$ cat src/rtl/bdd_sbox_seq_if.sv
// Handshake bundle between the nibble producer/consumer and the S-box sequencer.
interface bdd_sbox_seq_if;
    logic       in_valid;
    logic       in_ready;
    logic [3:0] in_nibble;
    logic       out_valid;
    logic       out_ready;
    logic [3:0] out_nibble;
    logic       out_err;

    // Sequencer side: takes nibbles in, hands results out.
    modport slave (
        input  in_valid, in_nibble, out_ready,
        output in_ready, out_valid, out_nibble, out_err
    );

    // Environment side: offers nibbles, consumes results.
    modport master (
        output in_valid, in_nibble, out_ready,
        input  in_ready, out_valid, out_nibble, out_err
    );
endinterface

$ cat src/rtl/bdd_sbox_seq.sv
// Precharge/evaluate sequencer for the 4-bit dual-rail BDD S-box.
// One nibble in flight at a time: latch, precharge, evaluate, capture the
// u/c rails, check complementarity, then hold the result until consumed.
module bdd_sbox_seq #(
    parameter int PRE_CYCLES    = 1,
    parameter int SETTLE_CYCLES = 2,
    parameter int ERR_CNT_W     = 8
) (
    input  logic                 clk,
    input  logic                 rst,
    bdd_sbox_seq_if.slave        bus,
    output logic                 pre,
    output logic [3:0]           select,
    output logic [3:0]           select_bar,
    output logic                 input0,
    output logic                 input1,
    input  logic [3:0]           u_out,
    input  logic [3:0]           c_out,
    output logic [ERR_CNT_W-1:0] err_count
);

    localparam int MAX_CYC = (PRE_CYCLES > SETTLE_CYCLES) ? PRE_CYCLES : SETTLE_CYCLES;
    localparam int CNT_W   = (MAX_CYC < 2) ? 1 : $clog2(MAX_CYC);

    localparam logic [CNT_W-1:0] PRE_LAST    = CNT_W'(PRE_CYCLES - 1);
    localparam logic [CNT_W-1:0] SETTLE_LAST = CNT_W'(SETTLE_CYCLES - 1);

    typedef enum logic [1:0] {S_IDLE, S_PRE, S_EVAL, S_DONE} state_t;

    state_t               state, state_n;
    logic [CNT_W-1:0]     cnt, cnt_n;
    logic [3:0]           x, x_n;
    logic                 in_ready, in_ready_n;
    logic                 pre_n;
    logic [3:0]           sel_n, selb_n;
    logic                 out_valid, out_valid_n;
    logic [3:0]           out_nibble, out_nibble_n;
    logic                 out_err, out_err_n;
    logic [ERR_CNT_W-1:0] err_n;
    logic                 rail_fault;

    // Leaf rails of the BDD are constants, independent of reset.
    assign input0 = 1'b0;
    assign input1 = 1'b1;

    assign bus.in_ready   = in_ready;
    assign bus.out_valid  = out_valid;
    assign bus.out_nibble = out_nibble;
    assign bus.out_err    = out_err;

    // A healthy slice always drives its two rails to opposite values.
    assign rail_fault = |(u_out ~^ c_out);

    // State and registered-output update; reset aborts any operation in flight.
    always_ff @(posedge clk) begin
        if (rst) begin
            state      <= S_IDLE;
            cnt        <= '0;
            x          <= '0;
            in_ready   <= 1'b1;
            pre        <= 1'b0;
            select     <= '0;
            select_bar <= '0;
            out_valid  <= 1'b0;
            out_nibble <= '0;
            out_err    <= 1'b0;
            err_count  <= '0;
        end else begin
            state      <= state_n;
            cnt        <= cnt_n;
            x          <= x_n;
            in_ready   <= in_ready_n;
            pre        <= pre_n;
            select     <= sel_n;
            select_bar <= selb_n;
            out_valid  <= out_valid_n;
            out_nibble <= out_nibble_n;
            out_err    <= out_err_n;
            err_count  <= err_n;
        end
    end

    // Next state and next values of every registered output. Phase and
    // selects default to precharge/all-off so only EVAL can make a MUX conduct.
    always_comb begin
        state_n      = state;
        cnt_n        = cnt;
        x_n          = x;
        in_ready_n   = 1'b0;
        pre_n        = 1'b0;
        sel_n        = '0;
        selb_n       = '0;
        out_valid_n  = out_valid;
        out_nibble_n = out_nibble;
        out_err_n    = out_err;
        err_n        = err_count;

        case (state)
            S_IDLE: begin
                in_ready_n = 1'b1;
                if (bus.in_valid && in_ready) begin
                    x_n        = bus.in_nibble;
                    cnt_n      = '0;
                    in_ready_n = 1'b0;
                    state_n    = S_PRE;
                end
            end
            S_PRE: begin
                if (cnt == PRE_LAST) begin
                    cnt_n   = '0;
                    pre_n   = 1'b1;
                    sel_n   = x;
                    selb_n  = ~x;
                    state_n = S_EVAL;
                end else begin
                    cnt_n = cnt + CNT_W'(1);
                end
            end
            S_EVAL: begin
                if (cnt == SETTLE_LAST) begin
                    // Capture edge: rails are sampled here and nowhere else.
                    cnt_n        = '0;
                    out_nibble_n = u_out;
                    out_err_n    = rail_fault;
                    out_valid_n  = 1'b1;
                    if (rail_fault && (err_count != {ERR_CNT_W{1'b1}}))
                        err_n = err_count + ERR_CNT_W'(1);
                    state_n = S_DONE;
                end else begin
                    cnt_n  = cnt + CNT_W'(1);
                    pre_n  = 1'b1;
                    sel_n  = x;
                    selb_n = ~x;
                end
            end
            S_DONE: begin
                // Circuit sits precharged while the consumer is stalled.
                if (bus.out_ready) begin
                    out_valid_n = 1'b0;
                    in_ready_n  = 1'b1;
                    state_n     = S_IDLE;
                end
            end
            default: begin
                state_n    = S_IDLE;
                in_ready_n = 1'b1;
            end
        endcase
    end

endmodule

$ cat src/flat_wrapper.sv
// flat-port wrapper written by rule: the top's interface ports become plain ports
module bdd_sbox_seq_flat 
#(
    parameter int PRE_CYCLES    = 1,
    parameter int SETTLE_CYCLES = 2,
    parameter int ERR_CNT_W     = 8
)
  (clk, rst, pre, select, select_bar, input0, input1, u_out, c_out, err_count, bus_in_valid, bus_in_nibble, bus_out_ready, bus_in_ready, bus_out_valid, bus_out_nibble, bus_out_err);
  bdd_sbox_seq_if bus_i ();
  input  logic clk;
  input  logic rst;
  output logic pre;
  output logic [3:0] select;
  output logic [3:0] select_bar;
  output logic input0;
  output logic input1;
  input  logic [3:0] u_out;
  input  logic [3:0] c_out;
  output logic [ERR_CNT_W-1:0] err_count;
  input wire logic [$bits(bus_i.in_valid)-1:0] bus_in_valid;
  input wire logic [$bits(bus_i.in_nibble)-1:0] bus_in_nibble;
  input wire logic [$bits(bus_i.out_ready)-1:0] bus_out_ready;
  output wire logic [$bits(bus_i.in_ready)-1:0] bus_in_ready;
  output wire logic [$bits(bus_i.out_valid)-1:0] bus_out_valid;
  output wire logic [$bits(bus_i.out_nibble)-1:0] bus_out_nibble;
  output wire logic [$bits(bus_i.out_err)-1:0] bus_out_err;
  assign bus_i.in_valid = bus_in_valid;
  assign bus_i.in_nibble = bus_in_nibble;
  assign bus_i.out_ready = bus_out_ready;
  assign bus_in_ready = bus_i.in_ready;
  assign bus_out_valid = bus_i.out_valid;
  assign bus_out_nibble = bus_i.out_nibble;
  assign bus_out_err = bus_i.out_err;
  bdd_sbox_seq #(.PRE_CYCLES(PRE_CYCLES), .SETTLE_CYCLES(SETTLE_CYCLES), .ERR_CNT_W(ERR_CNT_W)) u_core (.clk(clk), .rst(rst), .bus(bus_i), .pre(pre), .select(select), .select_bar(select_bar), .input0(input0), .input1(input1), .u_out(u_out), .c_out(c_out), .err_count(err_count));
endmodule
$ cat config.mk
export PLATFORM = asap7
export DESIGN_NAME = bdd_sbox_seq_flat
export DESIGN_NICKNAME = d
export VERILOG_FILES = /design/src/rtl/bdd_sbox_seq_if.sv /design/src/rtl/bdd_sbox_seq.sv /design/src/flat_wrapper.sv
export SDC_FILE = /design/constraint.sdc
export NUM_CORES = 1
export LEC_CHECK = 0
export BUFFER_PORTS_ARGS = -buffer_cell BUFx2_ASAP7_75t_R
export CORE_MARGIN = 1
export CORE_UTILIZATION = 49
export CORNER = BC
export CTS_BUF_LIST = BUFx4_ASAP7_75t_R BUFx8_ASAP7_75t_R
export CTS_CLUSTER_DIAMETER = 10
export DETAILED_ROUTE_END_ITERATION = 12
export GPL_TIMING_DRIVEN = 1
export PLACE_DENSITY = 0.91
export SETUP_SLACK_MARGIN = 30.0
export SLEW_MARGIN = 20
export SYNTH_ARGS = -nofsm -noshare
export SYNTH_HDL_FRONTEND = slang
export SYNTH_SLANG_ARGS = --single-unit
$ cat constraint.sdc
# times in ps, capacitances in fF
create_clock -name clk -period 180 [get_ports clk]
set_input_delay 27 -clock clk [delete_from_list [all_inputs] [get_ports clk]]
set_output_delay 27 -clock clk [all_outputs]
set_load 1 [all_outputs]
# After elaboration in Yosys (flattened, before gate mapping)
# Cells that the tools add are included.
# word_totals
reg_bits,31
inputBits,16
word_cells,55
# classes
n_addsub,2
eq_ne,8
n_mux,16
n_bitwise,3
n_reduce_logical,15
# ops
op,n
"8-bit by 1-bit adder with 8-bit output, second input constant",1
1-bit two-way mux,8
2-bit two-way mux,4
"8-bit != test, second input constant",1
2-bit one-hot mux with 4 select lines,1
2-bit AND reduction,3
3-bit AND reduction,2
"2-bit equality test, second input constant",2
"2-bit by 1-bit != test with 1-bit output, second input constant",2
"2-bit != test, second input constant",2
4-bit inverter,1
1-bit one-hot mux with 2 select lines,2
4-bit AND reduction,1
2-bit OR reduction,2
4-bit OR reduction,1
4-bit XNOR,1
1-bit one-hot mux with 3 select lines,1
3-bit nonzero test,1
3-bit OR reduction,1
"2-bit by 1-bit equality test with 1-bit output, second input constant",1
1-bit logical AND,2
2-bit zero test,1
2-bit nonzero test,1
"1-bit adder, second input constant",1
1-bit inverter,1

# Logic depth before layout (Yosys ltp)
# Gate-level depths: netlist of run 1.
# depth
ltp_word,4
mapped_depth,6
ltp_nobuf,5

# Worst setup path before layout of run 1
# No wires, ideal clock.
# synth_path
kind,register -> register
start,register u_core.err_count[0]
end,register u_core.err_count[3]
t_arrival_ps,164.5
slack_ps,5.3
stages_incl_launch_ff,6
n_path_buf,0
synth_period_minus_slack_ps,174.7
path_cell_list,DFFHQNx1 OR4x1 OA211x2 AND3x2 OR2x2 OA211x2
# synth_via
elab_chain_cells,3
# synth_rtl
element,line_no,text
start: declaration,bdd_sbox_seq.sv:19,output logic [ERR_CNT_W-1:0] err_count
start signal: assignment,bdd_sbox_seq.sv:79,err_count <= err_n;
"parallel branches: the longest is 3 deep, another holds 8-bit by 1-bit adder with 8-bit output",-,
# Parallel ways; which one is timed is not known.
# A chain may end at the register's enable or synchronous reset.

# Final worst setup path of run 1
# layout_path
start,register u_core.err_count[3]
end,register u_core.err_count[3]
# The elaborated chain is that of the path after synthesis.

==> flow_summary.yaml, run 1 <==
worst_setup_path:
  end_kind: "register"
  crit_chain: "OR4x1, OA211x2, AND3x2, OR2x2, OA211x2"
  cp_slowest_cell: "DFFHQNx1"
  critPathRequiredTime_ps: 220
  critPathMaxFanout: 4
  crit_path_max_incr_delay_ps: 39
  cp_common_cell: "OA211x2"
  crit_type: "register to register"
  start_kind: "register"
  crit_arrival_ps: 200
logic_synthesis:
  ys_seq_area_frac: 0.462
  synthesis.area_um2: 19.6
  synth_cell_types: 26
  synth_compound_gate_area_share: 0.165
  syn_inst: 153
  yosys.area_share.simple: 0.214
  synth-xor-area-share: 0.0573
  synthAdderAreaFrac: 0
  synth_comb_area_leader: "simple AND/OR/NAND/NOR gates"
  synth_nets: 169
  syn_area_per_cell_um2: 0.128
  synth_warnings: 1
  ys_seq_elements: 31
global_routing:
  grt_start_max_net_pins: 18
  grt_use_total: 0.0651
  grt_pass1_vias: 1390
  grt_overflow: 0
  grt_pass1_wl_um: 569
die:
  initial_core_util: 0.503
  pin_count: 42
  die_w_um: 8.32
  die_h_um: 8.32
  fp-row-count: 23
  dieArea_um2: 69.2
  core_area_um2: 38.9
finish:
  drive_gt1_frac: 0.514
  fin_util: 0.669
  mostFrequentLayoutCells: "39 x BUFx2, 30 x INVx1, 30 x DFFHQNx1, 20 x BUFx3"
  final_common_cell: "BUFx2"
  final_cells: 260
  antenna_cells: 0
  area_delta_synth_final_pct: 32.8
  nets: 229
drt:
  wl_m4_um: 42
  drtIter0Drc: 15
  routed_wl_um: 345
  wl_per_cell_um: 1.33
  wl_m3_um: 165
  ant_nets: 0
  viasPerCell: 5.57
  drc: 0
  vias: 1448
  m2Wirelength_um: 124
  first_pass_iters: 2
placement:
  gp_congestion: 0.516
  numPortBuffers: 39
  dp.cells: 244
  hpwl_um: 255
pwr:
  p_leak_nw: 18.2
  p_comb_frac: 0.320
  power.internal_mw: 0.593
  finalPower_mw: 0.843
  p_seq_frac: 0.457
  vdd_drop_max_v: 0.0111
  cellPowerDensity_nw_per_um2: 32400
  power.switching_mw: 0.250
  power_frac_clock: 0.223
  switching_share: 0.297
sta:
  relSlewSlack: 0.906
  slew_violations: 0
  tightest_slew_ps: 30.2
  period_needed_ps: 160
  fin_worst_skew_ps: 2.23
  hold_viol_final: 0
  setup_tns_ps: 0
  fin_crit_sh: 0.886
  grt_setup_unrepaired: "true"
  setup_viol: 0
  fmax_mhz: 6270
  worst_hold_slack_ps: 5.23
clocking:
  path_clk_slew_ps: 16
  clockBufferDepth: 2
  clockRootBuffer: "BUFx4"
  numCtsBuffers: 5
  clk_latency_ps: 41
  clkSinkCount: 31
  cts_tree: "done"
  htreeDepth: 2
min_path:
  hp-class: "input port to register"
status:
  outcome: "complete, no violations"
flow_run:
  maxCapViolCount: 0
==> stage by stage <==
step	worst slack (ps)	area, um2
6_report	20.5	26.0
5_1_grt	18.2	26.0
4_1_cts	21.6	25.5
3_5_place_dp	7.22	24.3
3_3_place_gp	8.24	24.3
2_1_floorplan	6.13	19.6
==> path summary, 6_finish.rpt <==
path	slack, ps	cells past startpoint	start	end
worst max-delay path	20	5	u_core.err_count[3]$_SDFFE_PP0P_	u_core.err_count[3]$_SDFFE_PP0P_
worst min-delay path	5	2	bus_in_nibble[1]	u_core.x[1]$_SDFFE_PP0P_
worst max register to register	20	5	u_core.err_count[3]$_SDFFE_PP0P_	u_core.err_count[3]$_SDFFE_PP0P_
worst min register to register	41	1	u_core.x[2]$_SDFFE_PP0P_	u_core.select[2]$_SDFF_PP0_
==> cells by family (layout without fill, tap and decap cells) <==
| family | after synthesis | after routing |
|---|---|---|
| AND/OR/NAND/NOR | 44 | 44 |
| buffers and inverters | 38 | 99 |
| AO/OA/AOI/OAI | 31 | 31 |
| flip-flops | 31 | 31 |
| XOR/XNOR | 7 | 7 |
| other | 2 | 2 |
==> state kept, by name (all words and copies together) (netlist names) <==
signal,cells
u_core.bus.in_ready,1
u_core.bus.out_err,1
u_core.bus.out_nibble,4
u_core.bus.out_valid,1
u_core.cnt,1
u_core.err_count,8
u_core.pre,1
u_core.select,4
u_core.select_bar,4
u_core.state,2
u_core.x,4
==> timing repair <==
| action | CTS | global route |
|---|---|---|
| endpoints found under the setup margin | 12 | 16 |
| setup buffers | 3 | 4 |
| resized for setup | 0 | 5 |
| pin swaps | 7 | 2 |
| gates cloned | 0 | 0 |
| hold buffers | 1 | 0 |
| endpoints found under the hold margin | 2 | 0 |
==> critical path: cells and delay by family, from the launching register on <==
| family | cells | cell delay [ps] |
|---|---|---|
| and+or+nand+nor | 3 | 68 |
| DFF | 1 | 39 |
| AOI/OAI and AO/OA | 2 | 52 |
==> final cells by class <==
class | count | area, um2
multi-input cells | 82 | 8.69
inverters | 32 | 1.43
flip-flops and latches | 31 | 9.05
tie cells | 2 | 0.0875
fillers | 190 | 12.9
well taps | 46 | 1.34
clock buffers | 6 | 0.685
repair buffers | 59 | 4.59
clock inverters | 2 | 0.131
==> layer usage <==
layer  vias up  share of wire  track usage
M7           -              0            0
M3          73           0.48        0.126
M2         756           0.36        0.123
M5           0          0.038       0.0269
M4          20           0.12       0.0451
M6           0              0            0
M1         599              -            -
==> power groups by stage <==
stage / clock [mW] / combinational, mW / sequential (mW)
finish: 0.188 / 0.270 / 0.385
global route: 0.198 / 0.282 / 0.388
CTS: 0.190 / 0.261 / 0.386
detailed placement: 0 / 0.254 / 0.396
global placement: 0 / 0.252 / 0.395
floorplan: 0 / 0.204 / 0.392
==> synthesized netlist by cell type, drive strengths merged <==
cell	count	area, um2
XNOR2	6	0.962
NOR2	8	0.758
AND2	8	0.758
BUF	6	0.510
NAND3	1	0.160
TIEHI	1	0.0437
AOI21	3	0.350
NAND2	9	0.787
OA21	5	0.510
OA211	11	1.28
OR3	5	0.481
OAI21	1	0.117
INV	32	1.40
OR2	2	0.175
AO21	11	0.962
XOR2	1	0.160
OR4	5	0.539
DFFHQN	31	9.04
TIELO	1	0.0437
AND3	6	0.539
Power figures use the tool's default switching activity.
==> inputs of run 2 (changes only) <==
--- a/config.mk
+++ b/config.mk
@@ -5,9 +5,10 @@
 export SDC_FILE = /design/constraint.sdc
 export NUM_CORES = 1
 export LEC_CHECK = 0
+export ABC_AREA = 1
 export BUFFER_PORTS_ARGS = -buffer_cell BUFx2_ASAP7_75t_R
 export CORE_MARGIN = 1
-export CORE_UTILIZATION = 49
+export CORE_UTILIZATION = 50
 export CORNER = BC
 export CTS_BUF_LIST = BUFx4_ASAP7_75t_R BUFx8_ASAP7_75t_R
 export CTS_CLUSTER_DIAMETER = 10
==> flow_summary.yaml, run 2 <==
status:
  outcome: "complete, no violations"
pwr:
  vdd_drop_max_v: 0.00501
  cellPowerDensity_nw_per_um2: 20600
  p_leak_nw: 20.1
die:
  fp-row-count: 24
  core_area_um2: 42.3
  die_h_um: 8.56
  pin_count: 42
  die_w_um: 8.56
  dieArea_um2: 73.3
  initial_core_util: 0.508
min_path:
  hp-class: "input port to register"
global_routing:
  grt_use_total: 0.0638
  grt_overflow: 0
  grt_pass1_wl_um: 611
  grt_pass1_vias: 1457
  grt_start_max_net_pins: 14
sta:
  tightest_slew_ps: 43.6
  hold_viol_final: 0
  grt_setup_unrepaired: "true"
  fin_crit_sh: 0.855
  slew_violations: 0
  period_needed_ps: 154
  setup_viol: 0
  relSlewSlack: 0.864
  fmax_mhz: 6490
  setup_tns_ps: 0
  worst_slack_ps: 26.0
  fin_worst_skew_ps: 2.19
logic_synthesis:
  synth.top_cell.area_share: 0.420
  syn_inst: 173
  synth_cell_types: 22
  synth_area_leaders: "DFFHQNx1 42%, OA21x2 9.5%, INVx1 7.3%"
  dominantRegCellSynth: "DFFHQNx1"
  synth_nets: 189
  syn_area_per_cell_um2: 0.124
  ys_seq_elements: 31
  synthesis.area_um2: 21.5
  yosysTopAreaCell: "DFFHQNx1"
  synth_warnings: 1
  synth_async_sr_flop_share: 0
  synth_top_cells_by_count: "36 x INVx1, 31 x DFFHQNx1, 20 x OA21x2"
  synth.most_common_cell: "INVx1"
  ys_seq_area_frac: 0.420
drt:
  routed_wl_um: 390
  wl_per_cell_um: 1.35
  ant_nets: 0
  viasPerCell: 5.48
  first_pass_iters: 2
  drtIter0Drc: 50
  drc: 0
  vias: 1577
finish:
  multi_input_comb_area_um2: 10.2
  antenna_cells: 0
  mostFrequentLayoutCells: "39 x BUFx2, 30 x INVx1, 30 x DFFHQNx1, 25 x BUFx3, 20 x OA21x2"
  nets: 255
  largest_reg_flops: 8
  area_delta_synth_final_pct: 32.5
  drive_gt1_frac: 0.546
  final_common_cell: "BUFx2"
  seq_area_um2: 9.05
  fillers: 209
  regMostFlops: "u_core.err_count"
  fin_util: 0.673
  final_cells: 288
placement:
  dp.cells: 261
  gp_congestion: 0.485
  hpwl_um: 274
  place_worst_setup_slack_ps: 14.9
  numPortBuffers: 39
clocking:
  ctsHoldBuffers: 0
  path_clk_slew_ps: 16
  clockBufferDepth: 2
  clockRootBuffer: "BUFx4"
  clkSinkCount: 31
  numCtsBuffers: 5
  clk_latency_ps: 41
  cts_tree: "done"
  htreeDepth: 2
worst_setup_path:
  crit_chain: "OR4x2, NOR2x2, INVx1, NAND2x1, NOR2x1, NOR2x1"
  crit_type: "register to register"
  end_kind: "register"
  start_kind: "register"
  critPathRequiredTime_ps: 213
  critPathMaxFanout: 6
  crit_arrival_ps: 187
  cp_slowest_cell: "DFFHQNx1"
  cp_common_cell: "NOR2x1"
  crit_path_max_incr_delay_ps: 46
flow_run:
  maxCapViolCount: 0
run 2: changes by cell type in the layout (fill, tap and decap cells not counted), sizes merged, moves of 4 or more:
| cell | change |
|---|---|
| AOI21 | +7 |
| XOR2 | +8 |
| NAND2 | +6 |
| OR4 | -4 |
| AND2 | +5 |
| OA21 | +15 |
| XNOR2 | -6 |
| NOR2 | +7 |
| OAI21 | +6 |
| BUF | +5 |
| OA211 | -10 |
| AO21 | -10 |
| OR3 | -5 |
| INV | +7 |
run 2: area by class of cell:
class / count / area share
tie: 2 / 0.00307
clock inverter: 3 / 0.00818
inverter: 38 / 0.0629
clock buffer: 5 / 0.0179
sequential: 31 / 0.318
timing repair buffer: 65 / 0.182
tap: 48 / 0.0491
multi-input combinational: 96 / 0.360
run 2: path summary, 6_finish.rpt:
check / start / end / slack (ps) / cells after the start
worst max-delay path: u_core.err_count[5]$_SDFFE_PP0P_ / u_core.err_count[6]$_SDFFE_PP0P_ / 26 / 6
worst min-delay path: u_out[1] / u_core.bus.out_nibble[1]$_SDFFE_PP0P_ / 2 / 2
worst max register to register: u_core.err_count[5]$_SDFFE_PP0P_ / u_core.err_count[6]$_SDFFE_PP0P_ / 26 / 6
worst min register to register: u_core.x[3]$_SDFFE_PP0P_ / u_core.select_bar[3]$_SDFF_PP0_ / 37 / 1
run 2: stage by stage:
stage                     instance area (um2)  hold slack (ps)  total power, mW
final                                    28.5             1.53            0.588
after CTS                                27.4             1.63            0.588
after detailed placement                 25.9             38.3            0.417
after global routing                     28.5             1.18            0.603
after floorplan                          21.5             32.6            0.393
after global placement                   25.9             38.1            0.415
run 2: critical path, delay by kind of cell, from the launching register on:
kind,cells,cell delay [ps]
and+or+nand+nor,5,88
buffers and inverters,1,11
DFF,1,46
run 2: cell families after synthesis:
| family | Yosys count | share of synthesized area |
|---|---|---|
| and+or+nand+nor | 47 | 0.203 |
| buffers and inverters | 44 | 0.103 |
| AOI/OAI and AO/OA | 40 | 0.203 |
| DFF | 31 | 0.420 |
| xor gates and xnor gates | 9 | 0.0671 |
| other | 2 | 0.00407 |
run 2: per-layer routing:
metal	vias to the layer above	GRT usage	share of wire	wire length (um)
M7	-	0	0	0
M6	0	0	0	0
M5	0	0.0299	0.051	20
M4	26	0.0285	0.092	36
M3	87	0.126	0.50	194
M2	815	0.127	0.35	138
M1	649	-	-	-
run 2: what timing repair did:
| action | in CTS | in global routing |
|---|---|---|
| resized for setup | 5 | 3 |
| setup buffers | 8 | 11 |
| cloned | 0 | 0 |
| endpoints found under the setup margin | 25 | 18 |
| pin swaps | 5 | 4 |
| hold endpoints to repair | 0 | 0 |
run 2: report_power, final:
| group | leakage (nW) | switching (mW) | total, mW | internal, mW |
|---|---|---|---|---|
| Combinational | 14.4 | 0.0525 | 0.110 | 0.0575 |
| Sequential | 5.10 | 0.0106 | 0.303 | 0.293 |
| Clock | 0.544 | 0.0992 | 0.174 | 0.0751 |
==> inputs of run 3 (changes only) <==
--- a/config.mk
+++ b/config.mk
@@ -6,16 +6,17 @@
 export NUM_CORES = 1
 export LEC_CHECK = 0
 export ABC_AREA = 1
-export BUFFER_PORTS_ARGS = -buffer_cell BUFx2_ASAP7_75t_R
+export BUFFER_PORTS_ARGS = -buffer_cell BUFx4_ASAP7_75t_R
 export CORE_MARGIN = 1
-export CORE_UTILIZATION = 50
+export CORE_UTILIZATION = 48
 export CORNER = BC
-export CTS_BUF_LIST = BUFx4_ASAP7_75t_R BUFx8_ASAP7_75t_R
+export CTS_BUF_LIST = BUFx16f_ASAP7_75t_R
 export CTS_CLUSTER_DIAMETER = 10
 export DETAILED_ROUTE_END_ITERATION = 12
 export GPL_TIMING_DRIVEN = 1
-export PLACE_DENSITY = 0.91
+export PLACE_DENSITY = 0.89
 export SETUP_SLACK_MARGIN = 30.0
+export SKIP_LAST_GASP = 1
 export SLEW_MARGIN = 20
 export SYNTH_ARGS = -nofsm -noshare
 export SYNTH_HDL_FRONTEND = slang
==> flow_summary.yaml, run 3 (synthesized netlist as in run 2, its figures left out) <==
clocking:
  htreeDepth: 2
  ctsHoldBuffers: 0
  clk_latency_ps: 31
  cts_tree: "done"
  path_clk_slew_ps: 8
  numCtsBuffers: 5
  clockRootBuffer: "BUFx16f"
  clockBufferDepth: 2
  clkSinkCount: 31
global_routing:
  grt_overflow: 0
  grt_use_total: 0.0652
  grt_pass1_wl_um: 636
  grt_start_max_net_pins: 14
  grt_pass1_vias: 1450
worst_setup_path:
  end_kind: "register"
  worstPathBufferInverterCount: 0
  crit_arrival_ps: 173
  crit_type: "register to register"
  critPathRequiredTime_ps: 200
  crit_chain: "NOR2x1, NAND2x2, NOR2x2, XOR2x2, NAND2x1, AOI21x1"
  crit_family: "simple AND/OR/NAND/NOR gates"
  crit_path_max_incr_delay_ps: 41
  critPathMaxFanout: 3
  cp_slowest_cell: "DFFHQNx1"
  start_kind: "register"
sta:
  hold_viol_final: 0
  setup_tns_ps: 0
  relSlewSlack: 0.868
  fin_crit_sh: 0.847
  grt_setup_unrepaired: "true"
  fin_worst_skew_ps: 1.93
  period_needed_ps: 152
  slew_violations: 0
  worst_slack_ps: 27.5
  setup_viol: 0
  worst_hold_slack_ps: 13.6
  tightest_slew_ps: 42.2
  fmax_mhz: 6560
die:
  core_area_um2: 43.0
  fp-row-count: 24
  die_w_um: 8.70
  initial_core_util: 0.500
  pin_count: 42
  dieArea_um2: 75.6
  die_h_um: 8.70
drt:
  viasPerCell: 5.34
  wl_m4_um: 41
  vias: 1512
  drc: 0
  drtIter0Drc: 12
  m2Wirelength_um: 133
  wl_m3_um: 187
  routed_wl_um: 379
  wl_per_cell_um: 1.34
  ant_nets: 0
  first_pass_iters: 2
finish:
  largest_reg_flops: 8
  mostFrequentLayoutCells: "39 x BUFx4, 34 x INVx1, 30 x DFFHQNx1, 21 x BUFx3, 20 x OA21x2"
  seq_area_um2: 9.05
  fillers: 192
  antenna_cells: 0
  final_cells: 283
  nets: 250
  design_area_um2: 30.9
  regMostFlops: "u_core.err_count"
  final_common_cell: "BUFx4"
  area_delta_synth_final_pct: 43.7
  fin_util: 0.718
  drive_gt1_frac: 0.528
  multi_input_comb_area_um2: 10.5
flow_run:
  maxCapViolCount: 0
pwr:
  p_leak_nw: 22.6
  cellPowerDensity_nw_per_um2: 29500
  finalPower_mw: 0.913
  vdd_drop_max_v: 0.00799
status:
  outcome: "complete, no violations"
min_path:
  hp-class: "input port to register"
placement:
  place_worst_setup_slack_ps: 14.0
  numPortBuffers: 39
  dp.cells: 261
  placed_cell_area_um2: 27.0
  gp_congestion: 0.481
  hpwl_um: 270
[run 3: final timing paths]
path	from	to	slack (ps)	depth (start not counted)
worst max register to register	u_core.err_count[0]$_SDFFE_PP0P_	u_core.err_count[5]$_SDFFE_PP0P_	28	6
worst min register to register	u_core.x[2]$_SDFFE_PP0P_	u_core.select_bar[2]$_SDFF_PP0_	38	1
worst min-delay path	rst	u_core.err_count[0]$_SDFFE_PP0P_	14	2
worst max-delay path	u_core.err_count[0]$_SDFFE_PP0P_	u_core.err_count[5]$_SDFFE_PP0P_	28	6
[run 3: routing by layer]
| layer | global-route usage | part of all wire | vias up |
|---|---|---|---|
| M4 | 0.0335 | 0.11 | 24 |
| M2 | 0.127 | 0.35 | 767 |
| M6 | 0 | 0 | 0 |
| M3 | 0.129 | 0.49 | 82 |
| M7 | 0 | 0 | - |
| M5 | 0.0294 | 0.042 | 0 |
| M1 | - | - | 639 |
[run 3: final cells by class]
type                       count  area share
tie                            2     0.00283
tap                           48      0.0453
inverter                      38      0.0561
multi-input combinational     96       0.340
clock inverter                 1     0.00189
clock buffer                   7      0.0726
timing repair buffer          60       0.188
sequential                    31       0.293
[run 3: where the power goes]
group          total (mW)  switching, mW  internal (mW)
Clock               0.479          0.125          0.354
Sequential          0.307         0.0103          0.296
Combinational       0.127         0.0539         0.0734
Total               0.913          0.190          0.724
[run 3: repair_timing]
action | in CTS | in global routing
pin swaps | 6 | 9
setup buffers | 8 | 6
setup endpoints to repair | 19 | 18
gates resized for setup | 3 | 5
